The PDK used here is ASAP7 with modified .lib files: the timing, capacitance and power values were changed, while the .lef, .gds and wire RC files are unchanged. All results below are for the modified .lib, and differ from what the original PDK gives.

$ cat src/rtl/sumador_serie_4bits_pkg.sv
// Shared definitions for the bit-serial adder family.
//   - estado_t  : control states of the serial adder (REPOSO, SUMANDO, FIN)
//   - ANCHO_DEF : default operand/result width
package sumador_defs;

    localparam int ANCHO_DEF = 4;

    typedef enum logic [1:0] {
        REPOSO  = 2'd0,
        SUMANDO = 2'd1,
        FIN     = 2'd2
    } estado_t;

endpackage : sumador_defs

$ cat src/rtl/sumador_serie_4bits_celda.sv
// One-bit full adder cell, reusable by serial and ripple adder/subtractors.
// Ports:
//   a, b  : operand bits
//   cin   : carry in
//   s     : sum bit
//   cout  : carry out
module celda_sumador_completo (
    input  logic a,
    input  logic b,
    input  logic cin,
    output logic s,
    output logic cout
);

    assign s    = a ^ b ^ cin;
    assign cout = (a & b) | (cin & (a ^ b));

endmodule : celda_sumador_completo

$ cat src/rtl/sumador_serie_4bits.sv
// Bit-serial adder: captures X and Y on an accepted start, adds them LSB
// first through one full-adder cell and a carry flip-flop, then publishes
// R = (X+Y) mod 2^ANCHO and CarriSalida with a one-cycle listo pulse.
// Optional macro SUMADOR_RESTA_EN adds input modo; modo=1 computes X-Y and
// CarriSalida then reports borrow (1 when X<Y).
// Ports:
//   clk, rst_n   : clock, asynchronous active-low reset
//   inicio       : start request, only honoured in REPOSO
//   X, Y         : operands (ANCHO bits), captured on acceptance
//   modo         : (SUMADOR_RESTA_EN only) 0 = add, 1 = subtract
//   ocupado      : high from the cycle after acceptance until listo drops
//   listo        : one-cycle done pulse
//   R            : result, held until the next completion
//   CarriSalida  : carry-out (or borrow in subtract mode), held with R
module sumador_serie_4bits
    import sumador_defs::*;
#(
    parameter int ANCHO = ANCHO_DEF
) (
    input  logic             clk,
    input  logic             rst_n,
    input  logic             inicio,
    input  logic [ANCHO-1:0] X,
    input  logic [ANCHO-1:0] Y,
`ifdef SUMADOR_RESTA_EN
    input  logic             modo,
`endif
    output logic             ocupado,
    output logic             listo,
    output logic [ANCHO-1:0] R,
    output logic             CarriSalida
);

    localparam int CW = $clog2(ANCHO) + 1;

    estado_t          estado_r;
    estado_t          estado_sig_s;
    logic [ANCHO-1:0] sh_x_r;
    logic [ANCHO-1:0] sh_y_r;
    logic [ANCHO-1:0] sh_res_r;
    logic [ANCHO-1:0] res_sig_s;
    logic [ANCHO-1:0] r_r;
    logic [CW-1:0]    cuenta_r;
    logic             carry_r;
    logic             carri_salida_r;
    logic             ocupado_r;
    logic             listo_r;
    logic             suma_bit_s;
    logic             cout_s;
    logic             ultimo_s;
    logic             modo_ent_s;

`ifdef SUMADOR_RESTA_EN
    logic modo_r;

    assign modo_ent_s = modo;

    // Subtract mode is latched with the operands so later changes on modo are harmless.
    always_ff @(posedge clk or negedge rst_n) begin
        if (!rst_n) begin
            modo_r <= 1'b0;
        end else if (estado_r == REPOSO && inicio) begin
            modo_r <= modo;
        end else begin
            modo_r <= modo_r;
        end
    end
`else
    localparam logic modo_r = 1'b0;

    assign modo_ent_s = 1'b0;
`endif

    celda_sumador_completo u_celda (
        .a    (sh_x_r[0]),
        .b    (sh_y_r[0]),
        .cin  (carry_r),
        .s    (suma_bit_s),
        .cout (cout_s)
    );

    assign ultimo_s = (cuenta_r == CW'(ANCHO - 1));
    // New sum bit enters at the MSB; after ANCHO shifts the first bit sits at the LSB.
    assign res_sig_s = (sh_res_r >> 1'b1) | {suma_bit_s, {(ANCHO-1){1'b0}}};

    // Next-state logic of the control FSM.
    always_comb begin
        estado_sig_s = estado_r;
        case (estado_r)
            REPOSO: begin
                if (inicio) begin
                    estado_sig_s = SUMANDO;
                end else begin
                    estado_sig_s = REPOSO;
                end
            end
            SUMANDO: begin
                if (ultimo_s) begin
                    estado_sig_s = FIN;
                end else begin
                    estado_sig_s = SUMANDO;
                end
            end
            FIN:     estado_sig_s = REPOSO;
            default: estado_sig_s = REPOSO;
        endcase
    end

    // State register.
    always_ff @(posedge clk or negedge rst_n) begin
        if (!rst_n) begin
            estado_r <= REPOSO;
        end else begin
            estado_r <= estado_sig_s;
        end
    end

    // Serial datapath: operand shifters, carry FF, bit counter and result capture.
    always_ff @(posedge clk or negedge rst_n) begin
        if (!rst_n) begin
            sh_x_r         <= '0;
            sh_y_r         <= '0;
            sh_res_r       <= '0;
            r_r            <= '0;
            cuenta_r       <= '0;
            carry_r        <= 1'b0;
            carri_salida_r <= 1'b0;
        end else begin
            case (estado_r)
                REPOSO: begin
                    if (inicio) begin
                        // Subtraction is X + ~Y with carry-in 1.
                        sh_x_r   <= X;
                        sh_y_r   <= modo_ent_s ? ~Y : Y;
                        carry_r  <= modo_ent_s;
                        cuenta_r <= '0;
                        sh_res_r <= '0;
                    end else begin
                        sh_x_r <= sh_x_r;
                    end
                end
                SUMANDO: begin
                    sh_x_r   <= sh_x_r >> 1'b1;
                    sh_y_r   <= sh_y_r >> 1'b1;
                    sh_res_r <= res_sig_s;
                    carry_r  <= cout_s;
                    cuenta_r <= cuenta_r + CW'(1);
                    if (ultimo_s) begin
                        r_r            <= res_sig_s;
                        // In subtract mode a missing carry means a borrow.
                        carri_salida_r <= cout_s ^ modo_r;
                    end else begin
                        r_r <= r_r;
                    end
                end
                default: begin
                    sh_x_r <= sh_x_r;
                end
            endcase
        end
    end

    // Status outputs: listo follows FIN by one edge, ocupado covers the listo cycle too.
    always_ff @(posedge clk or negedge rst_n) begin
        if (!rst_n) begin
            ocupado_r <= 1'b0;
            listo_r   <= 1'b0;
        end else begin
            ocupado_r <= (estado_sig_s != REPOSO) || (estado_r == FIN);
            listo_r   <= (estado_r == FIN);
        end
    end

    assign ocupado     = ocupado_r;
    assign listo       = listo_r;
    assign R           = r_r;
    assign CarriSalida = carri_salida_r;

endmodule : sumador_serie_4bits
$ cat config.mk
export PLATFORM = asap7
export DESIGN_NAME = sumador_serie_4bits
export DESIGN_NICKNAME = d
export VERILOG_FILES = /design/src/rtl/sumador_serie_4bits_pkg.sv /design/src/rtl/sumador_serie_4bits_celda.sv /design/src/rtl/sumador_serie_4bits.sv
export SDC_FILE = /design/constraint.sdc
export NUM_CORES = 1
export LEC_CHECK = 0
export BC_NLDM_LIB_FILES = /design/modified/asap7sc7p5t_AO_RVT_FF_nldm_211120.lib /design/modified/asap7sc7p5t_INVBUF_RVT_FF_nldm_220122.lib /design/modified/asap7sc7p5t_OA_RVT_FF_nldm_211120.lib /design/modified/asap7sc7p5t_SIMPLE_RVT_FF_nldm_211120.lib /design/modified/asap7sc7p5t_SEQ_RVT_FF_nldm_220123.lib
export BUFFER_PORTS_ARGS = -buffer_cell BUFx2_ASAP7_75t_R
export CORE_MARGIN = 2
export CORE_UTILIZATION = 50
export CORNER = BC
export CTS_CLUSTER_DIAMETER = 30
export DETAILED_ROUTE_END_ITERATION = 10
export GPL_ROUTABILITY_DRIVEN = 0
export PLACE_DENSITY = 0.72
export SLEW_MARGIN = 20
export SYNTH_ARGS = -nofsm -noshare
export SYNTH_HDL_FRONTEND = slang
export SYNTH_HIERARCHICAL = 1
export SYNTH_MINIMUM_KEEP_SIZE = 0
export SYNTH_SLANG_ARGS = --single-unit
$ cat constraint.sdc
# times in ps, capacitances in fF
create_clock -name clk -period 290 [get_ports clk]
set_clock_uncertainty 15 [all_clocks]
set_input_delay 0 -clock clk [delete_from_list [all_inputs] [get_ports clk]]
set_output_delay 0 -clock clk [all_outputs]
set_load 10 [all_outputs]
$ cat asap7_excerpts/config.mk
# Excerpt of asap7/config.mk
# A value set with ?= is a default, which the design's own settings replace.
export DONT_USE_CELLS          = *x1p*_ASAP7* *xp*_ASAP7*
export DONT_USE_CELLS          += SDF* ICG*
export IO_PLACER_H             ?= M4
export IO_PLACER_V             ?= M5
export PLACE_DENSITY ?= 0.60
export MIN_ROUTING_LAYER       ?= M2
export MIN_CLK_ROUTING_LAYER   ?= M4
export MAX_ROUTING_LAYER       ?= M7
$ cat asap7_excerpts/tech.lef
# Excerpt of asap7/lef/asap7_tech_1x_201209.lef
LAYER M1
  TYPE ROUTING ;
  DIRECTION VERTICAL ;
  PITCH 0.036 ;
  WIDTH 0.018 ;
END M1
LAYER M2
  TYPE ROUTING ;
  DIRECTION HORIZONTAL ;
  WIDTH 0.018 ;
  PITCH 0.045 0.036 ;
END M2
LAYER M3
  TYPE ROUTING ;
  DIRECTION VERTICAL ;
  PITCH 0.036 ;
  WIDTH 0.018 ;
END M3
LAYER M4
  TYPE ROUTING ;
  DIRECTION HORIZONTAL ;
  PITCH 0.048 ;
  WIDTH 0.024 ;
END M4
LAYER M5
  TYPE ROUTING ;
  DIRECTION VERTICAL ;
  PITCH 0.048 ;
  WIDTH 0.024 ;
END M5
LAYER M6
  TYPE ROUTING ;
  DIRECTION HORIZONTAL ;
  PITCH 0.064 ;
  WIDTH 0.032 ;
END M6
LAYER M7
  TYPE ROUTING ;
  DIRECTION VERTICAL ;
  PITCH 0.064 ;
  WIDTH 0.032 ;
  TYPE ROUTING ;
  DIRECTION VERTICAL ;
END M7
# Excerpt of asap7/lef/asap7sc7p5t_28_R_1x_220121a.lef
SITE asap7sc7p5t
  CLASS CORE ;
  SIZE 0.054 BY 0.270 ;
END asap7sc7p5t
$ cat asap7_excerpts/setRC.tcl
# Excerpt of asap7/setRC.tcl
# Resistance in kohm and capacitance in fF, per um of wire. Final timing uses extracted values instead.
set_layer_rc -layer M2 -resistance 4.62311E-02 -capacitance 1.84542E-01
set_layer_rc -layer M3 -resistance 3.63251E-02 -capacitance 1.53955E-01
set_layer_rc -layer M4 -resistance 2.03083E-02 -capacitance 1.89434E-01
set_layer_rc -layer M5 -resistance 1.93005E-02 -capacitance 1.71593E-01
set_layer_rc -layer M6 -resistance 1.18619E-02 -capacitance 1.76146E-01
set_layer_rc -layer M7 -resistance 1.25311E-02 -capacitance 1.47030E-01
set_wire_rc -signal -resistance 3.23151E-02 -capacitance 1.73323E-01
set_wire_rc -clock -resistance 5.13971E-02 -capacitance 1.44549E-01
$ cat asap7_excerpts/modified/cells.lib
/* modified .lib (not the original values) */
/* Excerpt of the modified library that the flow read. It holds, for a selection of cell families,
   the type with the most total area after synthesis of the first run. Some cells of the worst setup
   path after synthesis of the first run are included. Some of that path's arcs have their delay
   table, with only the index points near the path's slews and loads. Of an arc's conditions, only
   those that set its delay on the path are kept. Further tables are examples, with their first few
   index points only. Units and nominal conditions, the same in each file, are given once. Other
   cells, attributes and tables are omitted. */
/* /design/modified/asap7sc7p5t_AO_RVT_FF_nldm_211120.lib (modified) */
library (asap7sc7p5t_AO_RVT_FF_nldm_211120) {
  delay_model : table_lookup;
  capacitive_load_unit (1,ff);
  leakage_power_unit : "1pW";
  time_unit : "1ps";
  voltage_unit : "1V";
  nom_voltage : 0.77;
  lu_table_template (delay_template_7x7_x1) {
    variable_1 : input_net_transition;
    variable_2 : total_output_net_capacitance;
  }
  cell (AOI21x1_ASAP7_75t_R) {
    area : 0.11664;
    leakage_power () {
      value : 58.9786;
    }
    pin (Y) {
      direction : output;
      function : "(!A1 * !B) + (!A2 * !B)";
      timing () {
        related_pin : "B";
        timing_sense : negative_unate;
        timing_type : combinational;
        when : "(A1 * !A2)";
        cell_rise (delay_template_7x7_x1) {
          index_1 ("10, 20");
          index_2 ("0.72, 1.44");
          values ( \
            "7.6879, 9.31821", \
            "9.72766, 11.7765" \
          );
        }
      }
    }
    pin (A1) {
      direction : input;
      capacitance : 1.31418;
    }
    pin (A2) {
      direction : input;
      capacitance : 1.15516;
    }
    pin (B) {
      direction : input;
      capacitance : 1.31612;
    }
  }
}
/* /design/modified/asap7sc7p5t_INVBUF_RVT_FF_nldm_220122.lib (modified) */
library (asap7sc7p5t_INVBUF_RVT_FF_nldm_211120) {
  lu_table_template (delay_template_7x7_x1) {
    variable_1 : input_net_transition;
    variable_2 : total_output_net_capacitance;
  }
  power_lut_template (power_template_7x7_x1) {
    variable_1 : input_transition_time;
    variable_2 : total_output_net_capacitance;
  }
  cell (BUFx6f_ASAP7_75t_R) {
    area : 0.1458;
    leakage_power () {
      value : 219.181;
    }
    pin (Y) {
      direction : output;
      function : "A";
      timing () {
        related_pin : "A";
        timing_sense : positive_unate;
        timing_type : combinational;
        cell_fall (delay_template_7x7_x1) {
          index_1 ("5, 10, 20, 40");
          index_2 ("5.76, 11.52");
          values ( \
            "17.2809, 20.8438", \
            "19.4793, 23.0685", \
            "23.5101, 27.0335", \
            "29.367, 33.0538" \
          );
        }
      }
    }
    pin (A) {
      direction : input;
      capacitance : 1.75977;
    }
  }
  cell (INVx1_ASAP7_75t_R) {
    area : 0.04374;
    leakage_power () {
      value : 31.3116;
    }
    pin (Y) {
      direction : output;
      function : "!A";
      timing () {
        related_pin : "A";
        timing_sense : negative_unate;
        timing_type : combinational;
        cell_rise (delay_template_7x7_x1) {
          index_1 ("5, 10, 20");
          index_2 ("0.72, 1.44");
          values ( \
            "4.63325, 6.39499", \
            "5.95176, 7.89517", \
            "7.81771, 10.3991" \
          );
        }
      }
      internal_power () {
        related_pin : "A";
        rise_power (power_template_7x7_x1) {
          index_1 ("5, 10");
          index_2 ("0.72, 1.44, 2.88");
          values ( \
            "0.135819, 0.139881, 0.143214", \
            "0.130771, 0.133215, 0.13569" \
          );
        }
      }
    }
    pin (A) {
      direction : input;
      capacitance : 0.806785;
    }
  }
}
/* /design/modified/asap7sc7p5t_OA_RVT_FF_nldm_211120.lib (modified) */
library (asap7sc7p5t_OA_RVT_FF_nldm_211120) {
  lu_table_template (delay_template_7x7_x1) {
    variable_1 : input_net_transition;
    variable_2 : total_output_net_capacitance;
  }
  power_lut_template (power_template_7x7_x1) {
    variable_1 : input_transition_time;
    variable_2 : total_output_net_capacitance;
  }
  cell (OA211x2_ASAP7_75t_R) {
    area : 0.11664;
    pin (Y) {
      direction : output;
      function : "(A1 * B * C) + (A2 * B * C)";
      timing () {
        related_pin : "C";
        timing_sense : positive_unate;
        timing_type : combinational;
        when : "(A1 * A2 * B)";
        cell_fall (delay_template_7x7_x1) {
          index_1 ("10, 20, 40");
          index_2 ("1.44, 2.88, 5.76");
          values ( \
            "29.8174, 32.8518, 37.6641", \
            "33.2294, 36.2689, 41.0654", \
            "40.6078, 43.6494, 48.4323" \
          );
        }
      }
    }
    pin (A1) {
      direction : input;
      capacitance : 0.530343;
    }
    pin (A2) {
      direction : input;
      capacitance : 0.559011;
    }
    pin (B) {
      direction : input;
      capacitance : 0.428277;
    }
    pin (C) {
      direction : input;
      capacitance : 0.438316;
    }
  }
  cell (OA21x2_ASAP7_75t_R) {
    area : 0.10206;
    leakage_power () {
      value : 66.3001;
    }
    pin (Y) {
      direction : output;
      function : "(A1 * B) + (A2 * B)";
      timing () {
        related_pin : "B";
        timing_sense : positive_unate;
        timing_type : combinational;
        when : "(A1 * !A2)";
        cell_fall (delay_template_7x7_x1) {
          index_1 ("5, 10, 20");
          index_2 ("1.44, 2.88");
          values ( \
            "12.9663, 15.2159", \
            "14.686, 16.9368", \
            "17.914, 20.1857" \
          );
        }
      }
      internal_power () {
        related_pin : "B";
        when : "(!A1 * A2)";
        rise_power (power_template_7x7_x1) {
          index_1 ("5, 10");
          index_2 ("1.44, 2.88");
          values ( \
            "0.156981, 0.164246", \
            "0.152715, 0.159498" \
          );
        }
      }
    }
    pin (A1) {
      direction : input;
      capacitance : 0.60599;
    }
    pin (A2) {
      direction : input;
      capacitance : 0.63552;
    }
    pin (B) {
      direction : input;
      capacitance : 0.623595;
    }
  }
}
/* /design/modified/asap7sc7p5t_SIMPLE_RVT_FF_nldm_211120.lib (modified) */
library (asap7sc7p5t_SIMPLE_RVT_FF_nldm_250407) {
  lu_table_template (delay_template_7x7) {
    variable_1 : input_net_transition;
    variable_2 : total_output_net_capacitance;
  }
  cell (AND2x2_ASAP7_75t_R) {
    area : 0.08748;
    cell_leakage_power : 61.231;
    leakage_power () {
      value : 61.231;
    }
    pin (Y) {
      direction : output;
      function : "(A * B)";
      timing () {
        related_pin : "A";
        timing_sense : positive_unate;
        timing_type : combinational;
        cell_rise (delay_template_7x7) {
          index_1 ("5, 10, 20");
          index_2 ("1.44, 2.88");
          values ( \
            "14.0734, 16.4832", \
            "15.0128, 17.4203", \
            "16.6892, 19.1095" \
          );
        }
      }
    }
    pin (A) {
      direction : input;
      capacitance : 0.689943;
    }
    pin (B) {
      direction : input;
      capacitance : 0.703953;
    }
  }
  cell (FAx1_ASAP7_75t_R) {
    area : 0.20412;
    cell_leakage_power : 93.0752;
    leakage_power () {
      value : 93.0752;
    }
    pin (CON) {
      direction : output;
      function : "(!A * !B) + (!A * !CI) + (!B * !CI)";
      timing () {
        related_pin : "A";
        timing_sense : negative_unate;
        timing_type : combinational;
        cell_rise (delay_template_7x7) {
          index_1 ("5, 10, 20");
          index_2 ("0.72, 1.44");
          values ( \
            "15.7316, 19.9651", \
            "17.2484, 21.4962", \
            "20.0231, 24.2706" \
          );
        }
      }
    }
    pin (SN) {
      direction : output;
      function : "(A * B * !CI) + (A * !B * CI) + (!A * B * CI) + (!A * !B * !CI)";
    }
    pin (A) {
      direction : input;
      capacitance : 2.18631;
    }
    pin (B) {
      direction : input;
      capacitance : 2.39892;
    }
    pin (CI) {
      direction : input;
      capacitance : 1.76688;
    }
  }
  cell (NAND2x1_ASAP7_75t_R) {
    area : 0.08748;
    cell_leakage_power : 55.4973;
    leakage_power () {
      value : 55.4973;
    }
    pin (Y) {
      direction : output;
      function : "(!A) + (!B)";
      timing () {
        related_pin : "A";
        timing_sense : negative_unate;
        timing_type : combinational;
        cell_rise (delay_template_7x7) {
          index_1 ("5, 10");
          index_2 ("0.72, 1.44, 2.88");
          values ( \
            "8.06514, 10.1475, 14.1953", \
            "9.76974, 11.8645, 15.9399" \
          );
        }
      }
    }
    pin (A) {
      direction : input;
      capacitance : 1.06819;
    }
    pin (B) {
      direction : input;
      capacitance : 1.06974;
    }
  }
  cell (NOR2x1_ASAP7_75t_R) {
    area : 0.08748;
    cell_leakage_power : 47.7078;
    leakage_power () {
      value : 47.7078;
    }
    pin (Y) {
      direction : output;
      function : "(!A * !B)";
      timing () {
        related_pin : "A";
        timing_sense : negative_unate;
        timing_type : combinational;
        cell_rise (delay_template_7x7) {
          index_1 ("5, 10");
          index_2 ("0.72, 1.44");
          values ( \
            "8.64918, 11.0573", \
            "10.2028, 12.6877" \
          );
        }
      }
    }
    pin (A) {
      direction : input;
      capacitance : 1.15481;
    }
    pin (B) {
      direction : input;
      capacitance : 1.17044;
    }
  }
  cell (OR3x1_ASAP7_75t_R) {
    area : 0.08748;
    cell_leakage_power : 40.0437;
    leakage_power () {
      value : 40.0437;
    }
    pin (Y) {
      direction : output;
      function : "(A) + (B) + (C)";
      timing () {
        related_pin : "A";
        timing_sense : positive_unate;
        timing_type : combinational;
        cell_rise (delay_template_7x7) {
          index_1 ("5, 10, 20");
          index_2 ("0.72, 1.44, 2.88");
          values ( \
            "7.98842, 9.65288, 12.7726", \
            "9.11376, 10.7803, 13.9061", \
            "10.6509, 12.3414, 15.51" \
          );
        }
      }
    }
    pin (A) {
      direction : input;
      capacitance : 0.640621;
    }
    pin (B) {
      direction : input;
      capacitance : 0.600923;
    }
    pin (C) {
      direction : input;
      capacitance : 0.633343;
    }
  }
  cell (TIEHIx1_ASAP7_75t_R) {
    area : 0.04374;
    cell_leakage_power : 0.769713;
    leakage_power () {
      value : 0.769713;
    }
    pin (H) {
      direction : output;
      function : "1";
    }
  }
}
/* /design/modified/asap7sc7p5t_SEQ_RVT_FF_nldm_220123.lib (modified) */
library (asap7sc7p5t_SEQ_RVT_FF_nldm_220123) {
  lu_table_template (delay_template_7x7) {
    variable_1 : input_net_transition;
    variable_2 : total_output_net_capacitance;
  }
  power_lut_template (passive_power_template_7x1) {
    variable_1 : input_transition_time;
  }
  cell (DFFASRHQNx1_ASAP7_75t_R) {
    area : 0.37908;
    leakage_power () {
      value : 135.376;
    }
    pin (QN) {
      direction : output;
      function : "IQN";
      timing () {
        related_pin : "CLK";
        timing_sense : non_unate;
        timing_type : rising_edge;
        cell_fall (delay_template_7x7) {
          index_1 ("5, 10");
          index_2 ("1.44, 2.88, 5.76");
          values ( \
            "46.9112, 54.2377, 65.4123", \
            "48.6944, 56.0216, 67.1929" \
          );
        }
      }
    }
    pin (CLK) {
      direction : input;
      capacitance : 0.699381;
      internal_power () {
        when : "(!D * !RESETN * !SETN * !QN)";
        rise_power (passive_power_template_7x1) {
          index_1 ("5, 10, 20");
          values ( \
            "0.244185, 0.240652, 0.23723" \
          );
        }
      }
    }
    pin (D) {
      direction : input;
      capacitance : 0.866566;
    }
    pin (RESETN) {
      direction : input;
      capacitance : 1.11604;
    }
    pin (SETN) {
      direction : input;
      capacitance : 1.6186;
    }
    ff (IQN,IQNN) {
      clear : "!SETN";
      clocked_on : "CLK";
      next_state : "!D";
      preset : "!RESETN";
    }
  }
}
(results with the modified .lib)
Word level (Yosys, flattened, before mapping). Index checks and enable logic that the tools add are counted. W data, S select, Z words.

Register bits after elaboration: 25. Input port bits: 11. Output and inout bits: 7. Word-level logic and storage cells: 40.

$add $sub $neg: 1. Equal/unequal tests: 4. Mux-type cells: 13. Bitwise operators: 6. Reduce and logical (&&, ||, !) cells: 6.

Operators with widths (count): $pmux W4 S2 (3); $mux W4 (3); $pmux W3 S2 (1); $or A3 B4 Y4 (1); $pmux W2 S2 (1); $reduce_and A2 Y1 (2); $reduce_bool A2 Y1 (2); $add A3 B1 Y3 const B (1); $eq A3 B2 Y1 const B (1); $mux W3 (1); $and A1 B1 Y1 (2); $eq A2 B1 Y1 const B (1); $eq A2 B2 Y1 const B (1); $logic_not A2 Y1 (1); $mux W1 (2); $mux W2 (1); $ne A2 B2 Y1 const B (1); $pmux W1 S2 (1); $xor A1 B1 Y1 (2); $logic_or A1 B1 Y1 (1); $or A1 B1 Y1 (1).

Longest topological paths before layout. Gate-level depths: netlist of the first run.

Word-level depth: 5. Gate-level depth with buffers: 5. Mapped depth without buffers: 5.

Cells and area by module. Netlist of the first run, hierarchy kept.

By module, submodules not included: sumador_serie_4bits (instances 1, cells an instance 107, area an instance 16.286 um^2, sequential area each 9.098 um^2); celda_sumador_completo (instances 1, cells an instance 3, area an instance 0.321 um^2, sequential area each 0.000 um^2).

Least setup slack after synthesis of the first run. No wires, ideal clock.

Path type: reg-to-reg. Start point: register estado_r[1]. End point: register sh_x_r[1]. Library setup time: 17.5 ps. Arrival: 157.0 ps. Data required time: 257.5 ps. Path slack: 100.6 ps. Cell stages (with the launch flop): 6. Path buffers: 2. Period minus slack after synthesis: 189.4 ps. Cell sequence: DFFASRHQNx1 > BUFx6f > OA21x2 > BUFx6f > OA211x2 > AOI21x1.

Longest elaborated chain between the ends: 3. Elaborated cells on any way between the ends: 6. Classes of those cells: eq/ne: 2; mux: 1; reduce/logical: 3.

Ends and longest elaborated chain: from (decl) (line sumador_serie_4bits.sv:36) `estado_t estado_r;`; from (signal assigned) (line sumador_serie_4bits.sv:114) `estado_r <= estado_sig_s;`; $eq A2 B1 Y1 / $logic_not A2 Y1 (equally long branches) (line sumador_serie_4bits.sv:129) `case (estado_r)`; $reduce_bool A2 Y1 (no source line) / $ne A2 B2 Y1 (equally long branches); $reduce_and A2 Y1 (no source line); to (signal assigned) (line sumador_serie_4bits.sv:139) `sh_x_r <= sh_x_r;`; to (signal assigned) (line sumador_serie_4bits.sv:143) `sh_x_r <= sh_x_r >> 1'b1;`; to (signal assigned) (line sumador_serie_4bits.sv:157) `sh_x_r <= sh_x_r;`; to (decl) (line sumador_serie_4bits.sv:38) `logic [ANCHO-1:0] sh_x_r;`.

Several ways; a longest one is shown, not always the timed one. A chain may end at the register's enable or synchronous reset.

Final worst setup path of the first run.
Start point: register estado_r[0]. End point: register sh_x_r[1].

The elaborated chain is that of the path after synthesis.

Use of the excerpt's cells after synthesis of the first run.
Cells by type: DFFASRHQNx1 (count 24, total area 9.098 um^2); INVx1 (count 20, total area 0.875 um^2); OA21x2 (count 7, total area 0.714 um^2); AOI21x1 (count 6, total area 0.700 um^2); OA211x2 (count 4, total area 0.467 um^2); AND2x2 (count 5, total area 0.437 um^2); BUFx6f (count 3, total area 0.437 um^2); OR3x1 (count 4, total area 0.350 um^2); NOR2x1 (count 3, total area 0.262 um^2); FAx1 (count 1, total area 0.204 um^2); NAND2x1 (count 2, total area 0.175 um^2); TIEHIx1 (count 1, total area 0.044 um^2); types not in the excerpt (12) (count 30, total area 2.843 um^2); all cells (count 110, total area 16.607 um^2).

Worst setup path after synthesis of the first run, arc by arc. No wires, ideal clock.

Path type: reg-to-reg. Launch clock arrival: 0.0 ps.

Arc by arc: DFFASRHQNx1 (arc CLK->QN, edges rise->fall, slew at the input 0.0 ps, load capacitance 3.31 fF, arc delay 54.1 ps, arrival at the output 54.1 ps); BUFx6f (arc A->Y, edges fall->fall, slew at the input 33.5 ps, load capacitance 7.61 fF, arc delay 28.6 ps, arrival at the output 82.8 ps); OA21x2 (arc B->Y, edges fall->fall, slew at the input 14.0 ps, load capacitance 1.76 fF, arc delay 16.5 ps, arrival at the output 99.2 ps); BUFx6f (arc A->Y, edges fall->fall, slew at the input 9.4 ps, load capacitance 6.13 fF, arc delay 19.4 ps, arrival at the output 118.7 ps); OA211x2 (arc C->Y, edges fall->fall, slew at the input 11.2 ps, load capacitance 1.31 fF, arc delay 30.0 ps, arrival at the output 148.6 ps); AOI21x1 (arc B->Y, edges fall->rise, slew at the input 11.4 ps, load capacitance 0.87 fF, arc delay 8.3 ps, arrival at the output 157.0 ps).

Arrival: 157.0 ps. Data required time: 257.5 ps. Path slack: 100.6 ps.

(results with the modified .lib)
==> impl_results.md, run 1 <==
- Core area: 30.62 um2
- Die Height: 9.763 um
- Post-route cell area: 22.96 um2
- Final setup fails: 0
- CP Class: register to register
- Post-synth top area share: 54.78%
- Initial drt markers: 38
- Crit-path max FO: 13
- CP endpoint kind: register
- Pin count of the biggest net entering global routing: 25
- Drt total wl: 329 um
- Synth warn: 33
- Post-synth top area cell: DFFASRHQNx1
- Final nets: 206
- Sink Count: 24
- Worst vdd ir: 15.20 mV
- Reg2Reg Capture Point: sh_x_r[1]
- Seq/Total Area, Yosys: 54.78%
- Fmax: 3.897 GHz
- Synth cell types: 24
- Layout Cells excl Fill: 233
- Length of routed wiring on M2: 116 um
- Via count: 1,301
- Slowest library cell on the worst path: DFFASRHQNx1
- Worst-Skew Late Latency: 53 ps
- Die area: 95.32 um2
- Vias per cell: 5.584
- Input/output buffers: 17
- Half-perimeter wire length after placement: 206.5 um
- RSZ-0062 raised after global routing: false
- Cell Count Post-Placement: 185
- Most used cell, CP: BUFx2
- Final Hold Vio Count: 0
- DRC violations left: 0
- Post-Syn Area: 16.61 um2
- # diodes: 0
- # rows: 20
- Syn Area/Cell: 0.1510 um2
- Top post-synthesis cells by area: DFFASRHQNx1 (55%), INVx1 (5.3%), OA21x2 (4.3%)
- Worst Setup Start Kind: register
- CTS Root Cell: BUFx2
- CTS resizes: 0
- Routed Antenna Nets: 0
- Main synth FF type: DFFASRHQNx1
- Final worst setup slack: 33.38 ps
- Max-cap violations: 0
- Syn Inst Count: 110
- Top layer in use: M5
- Grt ovf: 0
- # IOs: 18
- Setup TNS: 0 ps
- Slew @ Worst Pin: 130.1 ps
- Static leakage: 7.435 nW
- Number of buffers created by CTS: 3
- Synth async-reset ratio: 100.0%
- Critical Path AT: 284 ps
- Number of global-route vias before repair: 1,236
- Hold Path End: sh_x_r[3]
- Place WS: 75.04 ps
- Critical Path RT: 317 ps
- Slew headroom: 59.35%
- Total Routing Usage GR: 4.365%
- Worst-path clk slew: 47 ps
- Synth cell count leaders: DFFASRHQNx1 (24), INVx1 (20), OA21x2 (7)
- Run status: finished, final reports clean
- P&R area growth vs syn: 38.28%
- Most common cell in the netlist: DFFASRHQNx1
- Fin. max-slew vios: 0
- #FFs+latches synth: 24
- R2R cell count: 6
- R2R Setup Slk: 33 ps
- Share of cells above drive strength 1: 46.63%
- H-tree Lvls: 1
- Minimum clock period: 256.6 ps
- Die width: 9.763 um
- Critical R2R Launch: estado_r[0]
- Largest stage delay, worst path: 95 ps
- Placement Cell Area: 19.42 um2
- Hold Path Origin: X[3]
- First-pass GRT wire length: 564 um
- Pwr dens: 29,940 mW/mm2
- Clk buf depth: 2
- CTS tree: built
- Fin crit share: 88.49%
- TritonRoute pass-1 iters: 2
- Worst hold stages: 6
- Routed length on M4: 32 um
- Worst hold path type: input port to register
- Crit-path cells: INVx2 -> OA21x2 -> OA211x2 -> BUFx2 -> AOI21x1 -> BUFx2
- Wire per inst: 1.412 um
- Routed M3 length: 162 um
- Initial Util: 54.24%
==> flip-flops by register name, summed over array words and instances, names as in the netlist <==
| name | cells |
|---|---|
| CarriSalida | 1 |
| R | 4 |
| carry_r | 1 |
| cuenta_r | 3 |
| estado_r | 2 |
| listo | 1 |
| ocupado | 1 |
| sh_res_r | 3 |
| sh_x_r | 4 |
| sh_y_r | 4 |
==> routing by layer <==
metal	GRT usage, %	up-vias
M3	8.615	89
M4	1.124	15
M2	9.589	705
M1	-	492
M5	1.938	0
M6	0	0
M7	0	-
==> what timing repair did <==
action,4_1_cts,5_1_grt
hold buffers,44,0
hold endpoints to repair,41,0
setup buffers,0,0
==> power breakdown <==
| group | switching, mW | internal (mW) |
|---|---|---|
| clock | 0.0471 | 0.0235 |
| sequential | 0.0545 | 0.144 |
| combinational | 0.227 | 0.191 |
==> cell families (layout without fill, tap and decap cells) <==
kind of cell | count (synthesis) | after routing | share of synthesized area, %
AO/OA/AOI/OAI | 30 | 30 | 20.11
buffers and inverters | 30 | 90 | 10.62
flip-flops | 24 | 24 | 54.78
AND/OR/NAND/NOR | 24 | 24 | 12.99
adder cells (fa/ha/maj) | 1 | 1 | 1.229
other | 1 | 24 | 0.2634
==> stage by stage <==
step                total power, mW  utilization [%]  hold slack, ps
detailed placement           0.5397            63.43          0.1026
finish                       0.6875            75.00           4.854
global placement             0.5383            63.43         0.05085
floorplan                    0.5101                -          -34.61
global route                 0.7112            75.00           4.417
CTS                          0.6807            75.00           2.467
==> layout by cell type (no fill, tap or decap) <==
cell type    synthesis  layout
AND2x2               5       5
AND3x1               5       5
AO21x1               5       5
AO22x1               2       2
AO32x1               2       2
AOI21x1              6       6
BUFx2                1      64
BUFx4f               0       1
DFFASRHQNx1         24      24
FAx1                 1       1
INVx1               20      20
INVx2                5       5
NAND2x1              2       2
NOR2x1               3       3
OA211x2              4       4
OA21x2               7       7
OAI21x1              2       2
OAI22x1              2       2
OR2x2                3       3
OR2x4                1       1
OR3x1                4       4
OR5x1                1       1
TIEHIx1              1      24
==> area by class of cell <==
type | count | area [um2]
Multi-Input combinational cell | 55 | 5.701
Sequential cell | 24 | 9.098
Tie cell | 24 | 1.050
Tap cell | 40 | 1.166
Timing Repair Buffer | 61 | 4.447
Fill cell | 158 | 7.655
Inverter | 25 | 1.166
Clock buffer | 4 | 0.3353
==> worst max-delay path by stage <==
stage,start,to,slack (ps),cells past startpoint
floorplan,estado_r[1],sh_x_r[1],101,5
global placement,estado_r[0],sh_y_r[2],77,4
detailed placement,estado_r[0],sh_y_r[1],75,4
CTS,estado_r[0],sh_y_r[1],38,6
global route,estado_r[0],sh_x_r[2],28,6
finish,estado_r[0],sh_x_r[1],33,6
==> worst max-delay path: cells and delay by family, from the launching register on <==
| kind | cells | cell delay (ps) |
|---|---|---|
| flops | 1 | 95 |
| compound gates | 3 | 70 |
| buf+inv | 3 | 63 |
Note: power is estimated with default switching activity, not from simulation.
==> inputs of run 2 (changes only) <==
--- a/config.mk
+++ b/config.mk
@@ -17,6 +17,4 @@
 export SLEW_MARGIN = 20
 export SYNTH_ARGS = -nofsm -noshare
 export SYNTH_HDL_FRONTEND = slang
-export SYNTH_HIERARCHICAL = 1
-export SYNTH_MINIMUM_KEEP_SIZE = 0
 export SYNTH_SLANG_ARGS = --single-unit
(results with the modified .lib)
==> run 2 against run 1 <==
  * Combinational power up 10%
  * Critical path depth down 1
  * Count of clock-buffer cells in the layout unchanged
  * Critical path type unchanged
  * Highest routed layer unchanged
==> impl_results.md, run 2 <==
- Most used cell, CP: BUFx2 (unchanged)
- Most common cell in the netlist: DFFASRHQNx1 (unchanged)
- Half-perimeter wire length after placement: 224.4 um (was 206.5 um)
- Flop pwr share: 27.6% (was 28.9%)
- Top delay family on crit path: flip-flops (unchanged)
- Sw frac: 47.57% (was 47.83%)
- Final nets: 210 (was 206)
- CP Class: register to register (unchanged)
- H-tree Lvls: 1 (unchanged)
- Worst-path clk slew: 49 ps (was 47 ps)
- Slew @ Worst Pin: 136.8 ps (was 130.1 ps)
- RSZ-0062 raised after global routing: false (unchanged)
- Commonest non-fill, non-tap cell in the layout: BUFx2 (unchanged)
- # diodes: 0 (unchanged)
- Post-CTS setup buffers: 0 (unchanged)
- Slew headroom: 57.25% (was 59.35%)
- Sink Count: 24 (unchanged)
- P_sw: 349.7 uW (was 328.8 uW)
- Routed Antenna Nets: 0 (unchanged)
- TritonRoute pass-1 iters: 2 (unchanged)
- Pin count of the biggest net entering global routing: 25 (unchanged)
- Initial Util: 52.29% (was 54.24%)
- Number of global-route vias before repair: 1,204 (was 1,236)
- Initial drt markers: 33 (was 38)
- CTS tree: built (unchanged)
- Via count: 1,300 (was 1,301)
- Crit-path cells: OA21x2 -> OA211x2 -> BUFx2 -> AOI21x1 -> BUFx2 (was INVx2 -> OA21x2 -> OA211x2 -> BUFx2 -> AOI21x1 -> BUFx2)
- Vias per cell: 5.439 (was 5.584)
- P&R area growth vs syn: 38.90% (was 38.28%)
- Post-synth top area cell: DFFASRHQNx1 (unchanged)
- Synth async-reset ratio: 100.0% (unchanged)
- Largest stage delay, worst path: 94 ps (was 95 ps)
- CTS resizes: 0 (unchanged)
- Static leakage: 8.044 nW (was 7.435 nW)
- Die width: 9.853 um (was 9.763 um)
- DRC violations left: 0 (unchanged)
- Commonest non-fill, non-tap cells in the layout: BUFx2 (65), DFFASRHQNx1 (24), TIEHIx1 (24), INVx1 (22), AOI21x1 (11) (was BUFx2 (64), DFFASRHQNx1 (24), TIEHIx1 (24), INVx1 (20), OA21x2 (7))
- Cell Count Post-Placement: 190 (was 185)
- Number of buffers created by CTS: 3 (unchanged)
- Fillers: 168 (was 158)
- Clock share of power: 9.9% (was 10.3%)
- Final setup fails: 0 (unchanged)
- Worst hold path type: input port to register (unchanged)
- Synth cell count leaders: DFFASRHQNx1 (24), INVx1 (22), AOI21x1 (11) (was DFFASRHQNx1 (24), INVx1 (20), OA21x2 (7))
- Post-synth top area share: 53.11% (was 54.78%)
- Total Routing Usage GR: 4.271% (was 4.365%)
- Minimum clock period: 255.8 ps (was 256.6 ps)
- Buf+Inv Stages, Crit Path: 2 (was 3)
- Crit-path max FO: 13 (unchanged)
- Layout Cells excl Fill: 239 (was 233)
- # IOs: 18 (unchanged)
- Share of cells above drive strength 1: 48.22% (was 46.63%)
- Setup TNS: 0 ps (unchanged)
- Worst vdd ir: 17.77 mV (was 15.20 mV)
- Critical Path RT: 315 ps (was 317 ps)
- Max-cap violations: 0 (unchanged)
- Clk buf depth: 2 (unchanged)
- Die Height: 9.853 um (was 9.763 um)
- # rows: 21 (was 20)
- Worst Setup Start Kind: register (unchanged)
- Main synth FF type: DFFASRHQNx1 (unchanged)
- CTS Root Cell: BUFx2 (unchanged)
- Die area: 97.08 um2 (was 95.32 um2)
- Grt ovf: 0 (unchanged)
- Drt total wl: 336 um (was 329 um)
- CP endpoint kind: register (unchanged)
- Total power: 735.1 uW (was 687.5 uW)
- #FFs+latches synth: 24 (unchanged)
- Top post-synthesis cells by area: DFFASRHQNx1 (53%), AOI21x1 (7.5%), INVx1 (5.6%) (was DFFASRHQNx1 (55%), INVx1 (5.3%), OA21x2 (4.3%))
- Critical Path AT: 281 ps (was 284 ps)
- Synth cell types: 21 (was 24)
- Seq/Total Area, Yosys: 53.11% (was 54.78%)
- Routed M3 length: 175 um (was 162 um)
- Internal Power: 385.4 uW (was 358.7 uW)
- Fin crit share: 88.22% (was 88.49%)
- Pwr dens: 30,890 mW/mm2 (was 29,940 mW/mm2)
- Input/output buffers: 17 (unchanged)
- Worst-Skew Late Latency: 54 ps (was 53 ps)
- Syn Inst Count: 111 (was 110)
- Syn Area/Cell: 0.1543 um2 (was 0.1510 um2)
- Final Hold Vio Count: 0 (unchanged)
- Synth warn: 1 (was 33)
- Slowest library cell on the worst path: DFFASRHQNx1 (unchanged)
- Fmax: 3.909 GHz (was 3.897 GHz)
- Run status: finished, final reports clean (unchanged)
- Post-CTS Hold Buffers: 45 (was 44)
- First-pass GRT wire length: 548 um (was 564 um)
- Post-Syn Area: 17.13 um2 (was 16.61 um2)
- Comb power frac: 62.5% (was 60.8%)
- Routed length on M4: 30 um (was 32 um)
- Wire per inst: 1.406 um (was 1.412 um)
- Core area: 32.76 um2 (was 30.62 um2)
- Length of routed wiring on M2: 117 um (was 116 um)
- Fin. max-slew vios: 0 (unchanged)
==> run 2: changes by cell type after synthesis, moves of 2 or more <==
cell	delta
OR3x4	+6
AOI21x1	+5
INVx2	-4
OR3x1	-4
AND2x2	+2
AO22x1	-2
AO32x1	-2
INVx1	+2
OA211x2	+2
OA21x2	-2
OAI22x1	+2
==> run 2: logic make-up after synthesis <==
kind of cell	share of synthesized area (%)
fa+ha+maj	1.191
compound gates	21.36
buf+inv	9.617
other cells	0.2553
flops	53.11
simple gates	14.47
==> run 2: per-stage QoR <==
step / setup slack [ps] / util [%] / hold slack, ps / area, um2
CTS: 36.14 / 72.63 / 3.814 / 23.79
global route: 28.95 / 72.63 / 5.580 / 23.79
global placement: 87.00 / 61.59 / 14.00 / 20.18
floorplan: 102.2 / - / -34.61 / 18.14
detailed placement: 82.81 / 61.59 / 13.59 / 20.18
finish: 34.16 / 72.63 / 6.218 / 23.79
==> run 2: final timing paths <==
| kind | startpoint | to | slack (ps) | cells after the start |
|---|---|---|---|---|
| setup / recovery | estado_r[1] | sh_y_r[0] | 34 | 5 |
| max in group asynchronous | rst_n | sh_y_r[2] | 214 | 5 |
| hold / removal | inicio | sh_res_r[1] | 6 | 5 |
| hold reg to reg | carry_r | carry_r | 30 | 1 |
| setup reg to reg | estado_r[1] | sh_y_r[0] | 34 | 5 |
| min in group asynchronous | rst_n | listo | 8 | 5 |
==> run 2: routing by layer <==
metal / up-vias / GRT usage, % / part of all wire, %
M1: 504 / - / -
M2: 700 / 8.630 / 35
M3: 80 / 8.955 / 52
M4: 16 / 1.609 / 8.9
M5: 0 / 1.553 / 3.6
M6: 0 / 0 / 0
M7: - / 0 / 0
==> run 2: cell type report <==
type / count / area (um2) / area share [%]
Tap cell: 42 / 1.225 / 5.147
Clock buffer: 4 / 0.3353 / 1.409
Timing Repair Buffer: 63 / 4.607 / 19.36
Sequential cell: 24 / 9.098 / 38.24
Inverter: 24 / 1.137 / 4.779
Multi-Input combinational cell: 58 / 6.342 / 26.65
Tie cell: 24 / 1.050 / 4.412
==> run 2: power groups by stage <==
stage | Clock [mW] | Sequential, mW | Combinational, mW
finish | 0.0728 | 0.203 | 0.460
global route | 0.0767 | 0.206 | 0.475
CTS | 0.0731 | 0.203 | 0.458
detailed placement | 0 | 0.205 | 0.383
global placement | 0 | 0.204 | 0.380
floorplan | 0 | 0.193 | 0.353
==> run 2: tightest hold or removal path: stages <==
cell and delay [ps]:
BUFx2 13, BUFx2 21, BUFx2 21, OA21x2 29, OAI22x1 10
==> inputs of run 3 (changes only) <==
--- a/config.mk
+++ b/config.mk
@@ -7,7 +7,7 @@
 export LEC_CHECK = 0
 export BC_NLDM_LIB_FILES = /design/modified/asap7sc7p5t_AO_RVT_FF_nldm_211120.lib /design/modified/asap7sc7p5t_INVBUF_RVT_FF_nldm_220122.lib /design/modified/asap7sc7p5t_OA_RVT_FF_nldm_211120.lib /design/modified/asap7sc7p5t_SIMPLE_RVT_FF_nldm_211120.lib /design/modified/asap7sc7p5t_SEQ_RVT_FF_nldm_220123.lib
 export BUFFER_PORTS_ARGS = -buffer_cell BUFx2_ASAP7_75t_R
-export CORE_MARGIN = 2
+export CORE_MARGIN = 3
 export CORE_UTILIZATION = 50
 export CORNER = BC
 export CTS_CLUSTER_DIAMETER = 30
(results with the modified .lib)
==> run 3 against run 2 <==
  * Sequential share of layout area grew 0.38 points
  * Non-clock buffer count shrank 2
  * Via count grew 0.54%
  * Final cell count shrank 1.7%
  * Count of clock-buffer cells in the layout shrank 1
  * Sequential power is essentially flat
  * Maximum frequency grew 0.54%
==> impl_results.md, run 3 (same netlist as run 2, synthesis figures left out) <==
- Run status: finished, final reports clean (unchanged)
- Worst-path clk slew: 52 ps (was 49 ps)
- Die width: 11.85 um (was 9.853 um)
- P&R area growth vs syn: 37.54% (was 38.90%)
- Hold_ws: 6.118 ps (was 6.218 ps)
- Pin count of the biggest net entering global routing: 25 (unchanged)
- Core area: 31.20 um2 (was 32.76 um2)
- Crit-path max FO: 13 (unchanged)
- Total Routing Usage GR: 3.106% (was 4.271%)
- Critical Path RT: 315 ps (about the same)
- RSZ-0062 raised after global routing: false (unchanged)
- Share of cells above drive strength 1: 47.69% (was 48.22%)
- Input/output buffers: 17 (unchanged)
- Final nets: 208 (was 210)
- H-tree Lvls: 1 (unchanged)
- Commonest non-fill, non-tap cell in the layout: BUFx2 (unchanged)
- Grt ovf: 0 (unchanged)
- Slew headroom: 58.96% (was 57.25%)
- Wire per inst: 1.502 um (was 1.406 um)
- Max-cap violations: 0 (unchanged)
- Routed Antenna Nets: 0 (unchanged)
- Static leakage: 7.960 nW (was 8.044 nW)
- Drt total wl: 353 um (was 336 um)
- Minimum clock period: 254.5 ps (was 255.8 ps)
- Worst hold path type: input port to register (unchanged)
- Post-CTS setup buffers: 0 (unchanged)
- Fin. max-slew vios: 0 (unchanged)
- Most used cell, CP: BUFx2 (unchanged)
- Top delay family on crit path: flip-flops (unchanged)
- DRC violations left: 0 (unchanged)
- Internal Power: 379.1 uW (was 385.4 uW)
- TritonRoute pass-1 iters: 2 (unchanged)
- Fin crit share: 87.74% (was 88.22%)
- Die Height: 11.85 um (was 9.853 um)
- Buf+Inv Stages, Crit Path: 2 (unchanged)
- Half-perimeter wire length after placement: 245 um (was 224.4 um)
- Slowest library cell on the worst path: DFFASRHQNx1 (unchanged)
- Comb power frac: 62.8% (was 62.5%)
- Flop pwr share: 27.7% (was 27.6%)
- P_sw: 354.1 uW (was 349.7 uW)
- CTS resizes: 0 (unchanged)
- Sink Count: 24 (unchanged)
- Clock share of power: 9.5% (was 9.9%)
- Commonest non-fill, non-tap cells in the layout: BUFx2 (63), DFFASRHQNx1 (24), TIEHIx1 (24), INVx1 (22), AOI21x1 (11) (was BUFx2 (65), DFFASRHQNx1 (24), TIEHIx1 (24), INVx1 (22), AOI21x1 (11))
- Worst Setup Start Kind: register (unchanged)
- Final Hold Vio Count: 0 (unchanged)
- # rows: 20 (was 21)
- # IOs: 18 (unchanged)
- Pwr dens: 31,120 mW/mm2 (was 30,890 mW/mm2)
- Via count: 1,307 (was 1,300)
- Crit-path cells: OA21x2 -> OA211x2 -> BUFx2 -> AOI21x1 -> BUFx2 (unchanged)
- Critical Path AT: 280 ps (was 281 ps)
- Number of global-route vias before repair: 1,232 (was 1,204)
- Fmax: 3.930 GHz (was 3.909 GHz)
- Initial drt markers: 33 (unchanged)
- CTS Root Cell: BUFx2 (unchanged)
- Die area: 140.5 um2 (was 97.08 um2)
- Setup TNS: 0 ps (unchanged)
- # diodes: 0 (unchanged)
- Initial Util: 54.91% (was 52.29%)
- Worst vdd ir: 15.39 mV (was 17.77 mV)
- First-pass GRT wire length: 560 um (was 548 um)
- Slew @ Worst Pin: 131.3 ps (was 136.8 ps)
- Number of buffers created by CTS: 3 (unchanged)
- CP Class: register to register (unchanged)
- Largest stage delay, worst path: 94 ps (about the same)
- Clk buf depth: 2 (unchanged)
- Vias per cell: 5.562 (was 5.439)
- Fillers: 153 (was 168)
- Final setup fails: 0 (unchanged)
- CTS tree: built (unchanged)
- Worst-Skew Late Latency: 55 ps (was 54 ps)
- CP endpoint kind: register (unchanged)
- Sw frac: 48.30% (was 47.57%)
[run 3: changes by cell type in the layout (fill, tap and decap cells not counted), sizes merged]
cell  previous run  this run
INV             24        25
BUF             67        64
[run 3: power groups by stage]
| stage | Combinational, mW | Clock, mW | Sequential (mW) |
|---|---|---|---|
| 2_1_floorplan | 0.353 | 0 | 0.193 |
| 3_3_place_gp | 0.382 | 0 | 0.204 |
| 3_5_place_dp | 0.385 | 0 | 0.205 |
| 4_1_cts | 0.460 | 0.0707 | 0.203 |
| 5_1_grt | 0.479 | 0.0741 | 0.206 |
| 6_report | 0.461 | 0.0695 | 0.203 |
[run 3: final cells by class]
class	instances	area, um2	share of cell area, %
inverters	24	1.137	4.827
clock inverters	1	0.08748	0.3713
well taps	40	1.166	4.950
flip-flops and latches	24	9.098	38.61
tie cells	24	1.050	4.455
repair buffers	61	4.461	18.94
multi-input cells	58	6.342	26.92
clock buffers	3	0.2187	0.9282
[run 3: path summary, 6_finish.rpt]
path / depth (start not counted) / slack (ps) / startpoint / to
max: 5 / 36 / estado_r[1] / sh_x_r[0]
min: 5 / 6 / inicio / sh_res_r[1]
max reg2reg: 5 / 36 / estado_r[1] / sh_x_r[0]
min reg2reg: 1 / 31 / carry_r / carry_r
max in group asynchronous: 5 / 218 / rst_n / estado_r[1]
min in group asynchronous: 5 / 9 / rst_n / R[1]
[run 3: repair_timing]
action,in CTS,in global routing
hold endpoints to repair,41,0
hold buffers,43,0
endpoints found under the setup margin,0,0
[run 3: layer usage]
layer | vias up | wire length, um | track usage, %
M7 | - | 0 | 0
M6 | 0 | 0 | 0
M5 | 2 | 24 | 1.494
M4 | 19 | 38 | 1.328
M3 | 84 | 182 | 6.287
M2 | 702 | 107 | 6.057
M1 | 500 | - | -
[run 3: worst register-to-register path, delay by kind of cell, from the launching register on]
kind	cells	stage delay [ps]
flops	1	94
compound gates	3	91
buf+inv	2	40
[run 3: through the flow]
step           worst slack [ps]  std cells  area [um2]  power [mW]  util [%]
5_1_grt                   30.90        235       23.56      0.7595     75.51
4_1_cts                   37.44        235       23.56      0.7336     75.51
3_3_place_gp              86.44        188       20.12      0.5857     64.49
6_report                  35.54        235       23.56      0.7332     75.51
2_1_floorplan             102.2        134       18.14      0.5467         -
3_5_place_dp              83.26        188       20.12      0.5897     64.49
